`src/rtl/a0_uart_pkg.sv`:
```
// Shared types and line levels for the a0 debug UART transmitter.
package a0_uart_pkg;

  typedef enum logic [2:0] {
    ST_IDLE   = 3'd0,
    ST_START  = 3'd1,
    ST_DATA   = 3'd2,
    ST_PARITY = 3'd3,
    ST_STOP   = 3'd4
  } tx_state_t;

  localparam logic LINE_IDLE = 1'b1;
  localparam logic START_BIT = 1'b0;

endpackage

```
`src/rtl/byte_fifo.sv`:
```
// Single-clock byte FIFO with combinational head read; a push into a full
// FIFO only succeeds when a pop frees the head slot on the same edge.
module byte_fifo
  import a0_uart_pkg::*;
#(
  parameter int DEPTH = 8
) (
  input  logic                   clk,
  input  logic                   rst,
  input  logic                   push,
  input  logic                   pop,
  input  logic [7:0]             din,
  output logic [7:0]             dout,
  output logic                   full,
  output logic                   empty,
  output logic [$clog2(DEPTH):0] count
);

  localparam int AW = $clog2(DEPTH);
  localparam int CW = AW + 1;

  logic [7:0]    mem_q [DEPTH];
  logic [AW-1:0] wr_ptr_q, wr_ptr_d;
  logic [AW-1:0] rd_ptr_q, rd_ptr_d;
  logic [CW-1:0] count_q, count_d;
  logic          do_push, do_pop;

  always_comb begin
    do_pop   = pop && !empty;
    do_push  = push && (!full || do_pop);
    wr_ptr_d = wr_ptr_q;
    rd_ptr_d = rd_ptr_q;
    count_d  = count_q;
    if (do_push) wr_ptr_d = wr_ptr_q + 1'b1;
    if (do_pop)  rd_ptr_d = rd_ptr_q + 1'b1;
    case ({do_push, do_pop})
      2'b10:   count_d = count_q + 1'b1;
      2'b01:   count_d = count_q - 1'b1;
      default: count_d = count_q;
    endcase
  end

  always_ff @(posedge clk) begin
    if (rst) begin
      wr_ptr_q <= '0;
      rd_ptr_q <= '0;
      count_q  <= '0;
    end else begin
      wr_ptr_q <= wr_ptr_d;
      rd_ptr_q <= rd_ptr_d;
      count_q  <= count_d;
    end
  end

  always_ff @(posedge clk) begin
    if (do_push) mem_q[wr_ptr_q] <= din;
  end

  assign dout  = mem_q[rd_ptr_q];
  assign full  = (count_q == CW'(DEPTH));
  assign empty = (count_q == '0);
  assign count = count_q;

endmodule

```
`src/rtl/a0_uart_tx.sv`:
```
// Queues changes of the core's a0 debug byte and sends them as UART frames.
// Define A0_UART_PARITY_EN for 8E1 frames; the default build sends 8N1.
module a0_uart_tx
  import a0_uart_pkg::*;
#(
  parameter int CLKS_PER_BIT      = 16,
  parameter int FIFO_DEPTH        = 8,
  parameter int CAPTURE_ON_CHANGE = 1
) (
  input  logic                        clk_i,
  input  logic                        rst_i,
  input  logic [7:0]                  data_i,
  input  logic                        en_i,
  output logic                        tx_o,
  output logic                        busy_o,
  output logic                        overflow_o,
  output logic [$clog2(FIFO_DEPTH):0] fifo_count_o
);

  localparam int BW = $clog2(CLKS_PER_BIT);
  localparam logic [BW-1:0] BAUD_LAST = BW'(CLKS_PER_BIT - 1);

  logic [7:0] prev_q, prev_d;
  logic       overflow_q, overflow_d;
  logic       push_req, fifo_pop, fifo_full, fifo_empty;
  logic [7:0] fifo_dout;
  logic [$clog2(FIFO_DEPTH):0] fifo_count;

  tx_state_t  state_q;
  logic [BW-1:0] baud_q;
  logic [2:0] bit_q;
  logic       tx_q;
  logic [7:0] shift_q, shift_d;
  logic       bit_end;
`ifdef A0_UART_PARITY_EN
  logic       parity_q, parity_d;
`endif

  byte_fifo #(.DEPTH(FIFO_DEPTH)) u_fifo (
    .clk   (clk_i),
    .rst   (rst_i),
    .push  (push_req),
    .pop   (fifo_pop),
    .din   (data_i),
    .dout  (fifo_dout),
    .full  (fifo_full),
    .empty (fifo_empty),
    .count (fifo_count)
  );

  always_comb begin
    push_req   = en_i && ((data_i != prev_q) || (CAPTURE_ON_CHANGE == 0));
    fifo_pop   = (state_q == ST_IDLE) && !fifo_empty;
    bit_end    = (baud_q == BAUD_LAST);
    prev_d     = data_i;
    // A drop happens only when no pop frees a slot on the same edge.
    overflow_d = overflow_q || (push_req && fifo_full && !fifo_pop);
    shift_d    = shift_q;
    if (fifo_pop)
      shift_d = fifo_dout;
    else if (state_q == ST_DATA && bit_end)
      shift_d = {1'b0, shift_q[7:1]};
`ifdef A0_UART_PARITY_EN
    parity_d = fifo_pop ? ^fifo_dout : parity_q;
`endif
  end

  always_ff @(posedge clk_i) begin
    if (rst_i) begin
      prev_q     <= 8'h00;
      overflow_q <= 1'b0;
    end else begin
      prev_q     <= prev_d;
      overflow_q <= overflow_d;
    end
  end

  always_ff @(posedge clk_i) begin
    shift_q <= shift_d;
`ifdef A0_UART_PARITY_EN
    parity_q <= parity_d;
`endif
  end

  // tx_q is loaded with the level of the state being entered, so the line
  // changes on the same edge as the state.
  always_ff @(posedge clk_i) begin
    if (rst_i) begin
      state_q <= ST_IDLE;
      baud_q  <= '0;
      bit_q   <= '0;
      tx_q    <= LINE_IDLE;
    end else begin
      case (state_q)
        ST_IDLE: begin
          if (fifo_pop) begin
            state_q <= ST_START;
            baud_q  <= '0;
            bit_q   <= '0;
            tx_q    <= START_BIT;
          end else begin
            tx_q <= LINE_IDLE;
          end
        end
        ST_START: begin
          if (bit_end) begin
            baud_q  <= '0;
            state_q <= ST_DATA;
            tx_q    <= shift_q[0];
          end else begin
            baud_q <= baud_q + 1'b1;
          end
        end
        ST_DATA: begin
          if (bit_end) begin
            baud_q <= '0;
            if (bit_q == 3'd7) begin
`ifdef A0_UART_PARITY_EN
              state_q <= ST_PARITY;
              tx_q    <= parity_q;
`else
              state_q <= ST_STOP;
              tx_q    <= LINE_IDLE;
`endif
            end else begin
              bit_q <= bit_q + 1'b1;
              tx_q  <= shift_q[1];
            end
          end else begin
            baud_q <= baud_q + 1'b1;
          end
        end
`ifdef A0_UART_PARITY_EN
        ST_PARITY: begin
          if (bit_end) begin
            baud_q  <= '0;
            state_q <= ST_STOP;
            tx_q    <= LINE_IDLE;
          end else begin
            baud_q <= baud_q + 1'b1;
          end
        end
`endif
        ST_STOP: begin
          if (bit_end) begin
            baud_q  <= '0;
            state_q <= ST_IDLE;
            tx_q    <= LINE_IDLE;
          end else begin
            baud_q <= baud_q + 1'b1;
          end
        end
        default: begin
          state_q <= ST_IDLE;
          baud_q  <= '0;
          tx_q    <= LINE_IDLE;
        end
      endcase
    end
  end

  assign tx_o         = tx_q;
  assign busy_o       = (state_q != ST_IDLE) || !fifo_empty;
  assign overflow_o   = overflow_q;
  assign fifo_count_o = fifo_count;

endmodule

```
`config.mk`:
```
export PLATFORM = asap7
export DESIGN_NAME = a0_uart_tx
export DESIGN_NICKNAME = d
export VERILOG_FILES = /design/src/rtl/a0_uart_pkg.sv /design/src/rtl/byte_fifo.sv /design/src/rtl/a0_uart_tx.sv
export SDC_FILE = /design/constraint.sdc
export NUM_CORES = 1
export LEC_CHECK = 0
export BUFFER_PORTS_ARGS = -buffer_cell BUFx2_ASAP7_75t_R
export CORE_MARGIN = 1
export CORE_UTILIZATION = 32
export CORNER = BC
export CTS_CLUSTER_SIZE = 28
export DETAILED_ROUTE_END_ITERATION = 10
export PLACE_DENSITY = 0.48
export SYNTH_ARGS = -nofsm -noshare
export SYNTH_HDL_FRONTEND = slang
export SYNTH_SLANG_ARGS = --single-unit
```
`constraint.sdc`:
```
# times in ps, capacitances in fF
create_clock -name clk_i -period 415 [get_ports clk_i]
set_input_delay 83 -clock clk_i [delete_from_list [all_inputs] [get_ports clk_i]]
set_output_delay 83 -clock clk_i [all_outputs]
set_load 10 [all_outputs]
```
# After elaboration in Yosys (flattened, before gate mapping)
# Memories as Yosys holds them, arrays and structs flattened. A register that Yosys moved wholly into a read port is not among the register bits.
# Cells that the tools add are included.
# op_classes
n_mux	26
n_eq_ne	15
n_reduce_logical	23
n_addsub	6
# ops
op	n
2-to-1 mux 3 bit	10
2-to-1 mux 8 bit	2
one-hot mux 4 bit (2 select lines)	2
one-hot mux 3 bit (4 select lines)	1
adder 3 x 1 -> 3 bit (second input constant)	3
adder 4 x 1 -> 4 bit (second input constant)	2
equality test 4 bit (second input constant)	2
2-to-1 mux 4 bit	2
inequality test 2 bit (second input constant)	4
inequality test 8 bit	1
logical AND 1 bit	7
2-to-1 mux 1 bit	7
equality test 3 bit (second input constant)	2
one-hot mux 3 bit (2 select lines)	1
nonzero test 2 bit	3
AND reduction 5 bit	1
logical NOT 4 bit	1
inequality test 2 x 1 -> 1 bit (second input constant)	2
one-hot mux 1 bit (4 select lines)	1
AND reduction 4 bit	1
subtractor 4 x 1 -> 4 bit (second input constant)	1
equality test 3 x 1 -> 1 bit (second input constant)	1
equality test 3 x 2 -> 1 bit (second input constant)	1
logical NOT 1 bit	3
7 further kinds	9
# word_totals
wordCells	81
in_bits	11
memories	1
ramBits	64
ff_bits	38
# mem_list
name	depth	width	read_ports	rd_clocked_by_memory_dff	write_ports	line	text
u_fifo.mem_q	8	8	1	1	1	byte_fifo.sv:22	logic [7:0] mem_q [DEPTH];

# Depth between registers and ports, before layout
# Gate-level depths: netlist (run 1).
# logic_depth
depth_word	8
ltp_mapped	10
depth_no_buf	8

# Modules after synthesis
# From an unflattened synthesis (run 1), not the netlist that was laid out.
# hier_totals
hier_cells	620
area_unflattened_um2	77.055
# by_module_without_submodules
mod	cells_per_inst	area_per_inst_um2	instances
byte_fifo	452	54.704	1
a0_uart_tx	168	22.351	1

# Least setup slack after synthesis (run 1)
# No wires, ideal clock.
# synth_path
kind	in2reg
startpoint	input data_i[1]
endpoint	register u_fifo.count_q[2] (netlist: u_fifo.count[2])
setup_time_ps	15.2
t_required_ps	399.8
path_slack_ps	125.1
t_arrival_ps	274.7
cell_stages	10
cell_sequence	BUFx6f -> XNOR2x1 -> OR4x1 -> OA21x2 -> BUFx2 -> NOR2x1 -> FAx1 -> NAND2x1 -> OA221x2 -> AO21x1
# synth_via
elab_chain_cells	5
word_cells_on_any_way	7
cone_classes	eq/ne: 3; mux: 1; reduce/logical: 3
# synth_rtl
element	line	text
start: declaration	a0_uart_tx.sv:12	input logic [7:0] data_i,
inequality test 8 bit *	a0_uart_tx.sv:52	push_req = en_i && ((data_i != prev_q) || (CAPTURE_ON_CHANGE == 0));
logical AND 1 bit *	a0_uart_tx.sv:52	
logical AND 1 bit *	byte_fifo.sv:30	do_push = push && (!full || do_pop);
equality test 2 x 1 -> 1 bit / equality test 2 bit (equally long branches)	byte_fifo.sv:36	case ({do_push, do_pop})
one-hot mux 4 bit (2 select lines) / nonzero test 2 bit (equally long branches)	n/a	
end signal: assignment	byte_fifo.sv:51	count_q <= count_d;
end: declaration	byte_fifo.sv:25	logic [CW-1:0] count_q, count_d;
# Mark *: on every way between the ends. The rest lies on a longest branch, timed or not.
# A chain may end at the register's enable or synchronous reset.

# Final worst setup path (run 1)
# layout_path
startpoint	register state_q[2]
endpoint	output busy_o
# layout_via
elab_chain_cells	2
# layout_rtl
element	line	text
start: declaration	a0_uart_tx.sv:29	tx_state_t state_q;
start signal: assignment	a0_uart_tx.sv:89	state_q <= ST_IDLE;
start signal: assignment	a0_uart_tx.sv:97	state_q <= ST_START;
start signal: assignment	a0_uart_tx.sv:108	state_q <= ST_DATA;
nonzero test 3 bit	a0_uart_tx.sv:163	assign busy_o = (state_q != ST_IDLE) || !fifo_empty;
logical OR 1 bit	a0_uart_tx.sv:163	
end: declaration	a0_uart_tx.sv:15	output logic busy_o,
# Every way passes these cells.

==> results of run 1 <==
-- final timing paths --
kind,slack (ps),to,depth (start not counted),startpoint
worst max-delay path,120,busy_o,4,state_q[2]
worst min-delay path,39,u_fifo.mem_q[0][1],1,u_fifo.mem_q[0][1]
worst max register to register,155,u_fifo.mem_q[4][3],5,state_q[1]
worst min register to register,39,u_fifo.mem_q[0][1],1,u_fifo.mem_q[0][1]
-- critical path, stage by stage, from the launching register on --
cell and delay (ps):
DFFHQNx1 65, AND3x1 32, AND2x2 19, INVx1 14
BUFx2 29
-- layout make-up --
class                      instances  area [sq um]  area share
tap                              114          3.32      0.0415
timing repair buffer              18          1.39      0.0173
inverter                          84          3.67      0.0459
multi-input combinational        383          39.3       0.490
clock inverter                     4         0.423     0.00528
sequential                       105          30.6       0.382
clock buffer                      11          1.43      0.0178
-- registers in the layout (all words and copies together), names as in the netlist, named ones only --
| name | cells |
|---|---|
| baud_q | 4 |
| u_fifo.rd_ptr_q | 3 |
| shift_q | 8 |
| state_q | 3 |
| u_fifo.wr_ptr_q | 3 |
| bit_q | 3 |
| u_fifo.mem_q | 64 |
| overflow_o | 1 |
| tx_o | 1 |
| u_fifo.count | 4 |
| prev_q | 8 |
-- cell families after synthesis --
logic type / Yosys count
AO/OA/AOI/OAI: 152
XOR/XNOR: 21
adder cells (fa/ha/maj): 1
buffers and inverters: 130
flip-flops: 105
AND/OR/NAND/NOR: 209
-- report_power, final --
| part | switching (W) | internal (W) |
|---|---|---|
| logic | 0.000285 | 0.000268 |
| registers | 0.0000831 | 0.000507 |
| clock network | 0.000139 | 0.0000956 |
| total | 0.000507 | 0.000870 |
-- per-stage QoR --
step | cell area (sq um) | power [W] | setup WS, ps | instances
finish | 80.1 | 0.00138 | 120 | 719
global route | 80.1 | 0.00142 | 110 | 719
CTS | 80.1 | 0.00138 | 118 | 719
detailed placement | 78.3 | 0.00116 | 92.8 | 704
global placement | 78.3 | 0.00116 | 97.8 | 704
floorplan | 77.7 | 0.00112 | 125 | 618
-- layout by cell type (no fill, tap or decap), types with 5 or more instances in the layout --
cell,synthesis,layout
AND2x2,20,20
AND3x1,79,79
AND4x1,5,5
AO21x1,65,65
AO21x2,5,5
AOI21x1,7,7
BUFx2,31,18
BUFx4,0,9
DFFHQNx1,105,104
INVx1,84,84
NAND2x1,51,51
NOR2x1,18,18
OA211x2,41,41
OA21x2,10,10
OA31x2,7,7
OAI21x1,7,7
OR3x1,22,22
OR4x1,5,5
XNOR2x2,10,10
XOR2x2,10,10
-- synth_stat cells (all sizes together) --
master    n  area [sq um]
DFFHQN  105          30.6
INV      84          3.67
AND3     79          6.91
AO21     70          6.20
NAND2    52          4.61
BUF      46          4.10
OA211    41          4.78
OR3      22          1.92
AND2     20          1.75
NOR2     18          1.57
XNOR2    11          1.78
OA21     10          1.02
XOR2     10          1.60
AOI21     7         0.816
OA31      7          1.53
OAI21     7         0.816
AND4      5         0.510
OR4       5         0.510
AOI211    3         0.525
OR2       3         0.262
AND5      2         0.233
AO32      2         0.233
NAND3     2         0.321
AO211     1         0.233
AO221     1         0.146
AO31      1         0.233
FA        1         0.204
NOR3      1         0.160
OA221     1         0.233
OAI22     1         0.146
-- routing by layer --
layer  GRT usage  part of all wire  routed length (um)
M6             0                 0                   0
M3         0.123              0.48                 763
M2         0.156              0.45                 713
M5        0.0163             0.023                  36
M7             0                 0                   0
M4        0.0124             0.046                  73
==> metrics.txt, run 1 <==
DRC=0; post-route ant nets=0; class of the worst hold path=reg2reg; Ys Warns=1; Max Root-Sink Buffers=2; Post-CTS Hold Buffers=0; post-CTS setup buffer count=0; first-pass GRT wire length=2.43 mm; Total GRT Usage=0.0632; Port Buf Inserts=17; CORE AREA=~240 sq um; CTS tree=built; post-synthesis sequential area ratio=0.394; initial core utilization=0.326; worst-margin pin slew=between 100 and 150 ps; CP endpoint kind=primary output; WP data arrival=212 ps; Pins Over Slew Limit=0; CTS clock-pin slew for the worst setup and hold paths=24 ps; antenna diode count=0; Req. time, crit path=between 300 and 400 ps; critical path type=reg2out; chip height=around 18 um; clock skew=between 5 and 6 ps; Tcrit/Tclk final=0.711; largest net degree at the start of global routing=38; via/cell ratio=around 7; GPL Wtd Cong=approximately 0.55; final hold vios=0; DR vias=~5000; simple logic cell fraction of the synthesized area=0.242; nets=613; DIE WIDTH=approximately 18 um; fill cell count=~1100; min Tclk post-route=around 300 ps; Pwr Density=approximately 17000 nW/um^2; f_max=roughly 3.4 GHz; worst vdd ir=between 4 and 5 mV; Leak=between 50 and 60 nW; drt initial violations=94; Startpoint Class=register; post-synthesis xor/xnor area fraction=0.0436; max-cap violation count=0; Clk Latency, worst-skew pair=about 53 ps; Final HPWL DP=1.12 mm; num rows=57; adder-cell share of the synthesized area=0.00263; Compound-Gate Fraction of Synth Area=0.218; largest fanout on the critical path=10; vias in the first global route=4487; final WL=1.59 mm; library cells used by synthesis=35; status=complete, no violations; Root Driver=BUFx4; setup violators final=0; htree depth=3; Rel. slew slack=0.569; largest family of logic cells by synthesized area=simple AND/OR/NAND/NOR gates; CTS buffer count=9; Area Overhead vs Synth=3.19%; Total Neg Setup Slack=0 ps; Syn Inst Count=approximately 620; Mapped Nets=630; RSZ-0062 raised after global routing=false; synthesized area=77.7 sq um; Sink Count=about 110; # IOs=18; Avg Cell Area, Syn=around 0.13 sq um; Die ar.=309 sq um; routed len/inst=2.21 um; Core Util, Final=0.336; Seq cells post-synth=105; fraction of layout cells with a size suffix above 1=0.238; post-cts resize count=0; Remaining Overflow, GRT=0; hold_ws=approximately 39 ps; DR pass1 iterations=4
No activity file was read; power rests on OpenSTA's default activity.
==> inputs of run 2 (changes only) <==
--- a/config.mk
+++ b/config.mk
@@ -11,7 +11,7 @@
 export CORNER = BC
 export CTS_CLUSTER_SIZE = 28
 export DETAILED_ROUTE_END_ITERATION = 10
-export PLACE_DENSITY = 0.48
+export PLACE_DENSITY = 0.5
 export SYNTH_ARGS = -nofsm -noshare
 export SYNTH_HDL_FRONTEND = slang
 export SYNTH_SLANG_ARGS = --single-unit
==> constraint.sdc (replaced) <==
# times in ps, capacitances in fF
create_clock -name clk_i -period 260 [get_ports clk_i]
set_input_delay 52 -clock clk_i [delete_from_list [all_inputs] [get_ports clk_i]]
set_output_delay 52 -clock clk_i [all_outputs]
set_load 10 [all_outputs]
==> metrics.txt, run 2 (synthesized netlist as in run 1, its figures left out) <==
status=complete, no violations; hold_ws=16.7 ps (-22.0 ps); Max Root-Sink Buffers=2 (unchanged); Rel. slew slack=0.516 (-0.0531); CTS buffer count=9 (unchanged); num rows=57 (unchanged); Core Util, Final=0.350 (+0.0138); via/cell ratio=6.90 (-1.6%); Sink Count=105 (unchanged); chip height=17.6 um (unchanged); nets=643 (+4.9%); Total GRT Usage=0.0620 (-0.00127); max FFs per register=64 (unchanged); DR pass1 iterations=4 (unchanged); Pins Over Slew Limit=0 (unchanged); Largest regs=u_fifo.mem_q: 64 flops, prev_q: 8 flops, shift_q: 8 flops; GPL Wtd Cong=0.524 (-4.6%); min Tclk post-route=approximately 250 ps; Total Neg Setup Slack=0 ps (unchanged); post-route ant nets=0 (unchanged); Die ar.=309 sq um (unchanged); Root Driver=BUFx4; Final HPWL DP=1.07 mm (-4.2%); commonest cells after routing, fill and taps aside=DFFHQNx1, INVx1, AND3x1; setup violators final=0 (unchanged); fraction of layout cells with a size suffix above 1=0.280 (+0.0419); Pwr Density=26900 nW/um^2 (+56%); htree depth=3 (unchanged); final worst setup slack=8.21 ps (-112 ps); CP endpoint kind=primary output; routed len/inst=2.07 um (-6.2%); CTS clock-pin slew for the worst setup and hold paths=25 ps (about the same); CTS tree=built; Req. time, crit path=208 ps (-124 ps); critical path type=reg2out; Tcrit/Tclk final=0.968; f_max=around 4 GHz; Remaining Overflow, GRT=0 (unchanged); largest reg by FF count=u_fifo.mem_q; worst vdd ir=8.80 mV (+88%); final WL=1.55 mm (-2.1%); WP data arrival=200 ps (-12 ps); most common cell after layout, fill and taps aside=DFFHQNx1; vias in the first global route=4727 (+5.3%); initial core utilization=0.326 (unchanged); CORE AREA=239 sq um (unchanged); Area Overhead vs Synth=7.42%; drt initial violations=131 (+39%); first-pass GRT wire length=2.40 mm (-1.2%); max-cap violation count=0 (unchanged); CP startpoint=state_q[1]; pre-CTS setup slack=8.45 ps (-84.4 ps); hold_sp=rst_i; Leak=53.1 nW (+6.0%); final hold vios=0 (unchanged); Placed Area=80.2 sq um (+2.5%); Startpoint Class=register; antenna diode count=0 (unchanged); largest fanout on the critical path=8 (-2); DIE WIDTH=17.6 um (unchanged); Port Buf Inserts=17 (unchanged); largest net degree at the start of global routing=65 (+71%); DR vias=5177 (+2.6%); Clk Latency, worst-skew pair=52 ps (about the same); RSZ-0062 raised after global routing=false; final instance area=83.4 sq um (+4.1%); DRC=0 (unchanged); worst-margin pin slew=155 ps (+17.0 ps); clock skew=5.02 ps (-0.424 ps); class of the worst hold path=in2reg; # IOs=18 (unchanged); r2r startpoint=prev_q[5]
==> run 2: timing repair <==
| action | CTS | global route |
|---|---|---|
| gates cloned | 0 | 0 |
| hold buffers | 0 | 0 |
| setup buffers | 4 | 4 |
| resized for setup | 4 | 1 |
| setup endpoints to repair | 1 | 1 |
| pin swaps | 0 | 0 |
==> run 2: metal layers <==
metal  routed length (um)  global-route usage  vias up  part of all wire
M1                      -                   -     2094                 -
M2                    681               0.146     2854              0.44
M3                    757               0.125      195              0.49
M4                     75              0.0142       34             0.048
M5                     37              0.0158        0             0.024
M6                      0                   0        0                 0
M7                      0                   0        -                 0
==> run 2: path summary, 6_finish.rpt <==
path	to	slack, ps	depth (start not counted)
max reg2reg	u_fifo.count[2]	30	8
min reg2reg	u_fifo.mem_q[6][1]	38	1
max	busy_o	8	5
min	baud_q[3]	17	2
==> run 2: report_power, final <==
part,total [W],leakage [nW],internal [W],switching (W)
clock network,0.000370,1.47,0.000133,0.000237
logic,0.000987,34.8,0.000461,0.000526
registers,0.000888,16.9,0.000811,0.0000767
total,0.00224,53.1,0.00140,0.000839
==> run 2: area by class of cell <==
class	count	area [sq um]
clock buffers	10	1.15
clock inverters	6	1.27
fillers	1123	155
inverters	84	3.67
multi-input cells	383	39.3
flip-flops and latches	105	30.7
well taps	114	3.32
repair buffers	48	4.05
==> run 2: metrics by stage <==
stage	total power, W	cells
6_report	0.00224	750
5_1_grt	0.00232	750
4_1_cts	0.00223	746
3_5_place_dp	0.00187	726
3_3_place_gp	0.00186	726
2_1_floorplan	0.00179	618
==> run 2: worst max-delay path, stage by stage, from the launching register on <==
cell and delay, ps:
DFFHQNx1 43, BUFx3 20, AND3x1 24, AND2x2 19, INVx1 16, BUFx4f 24
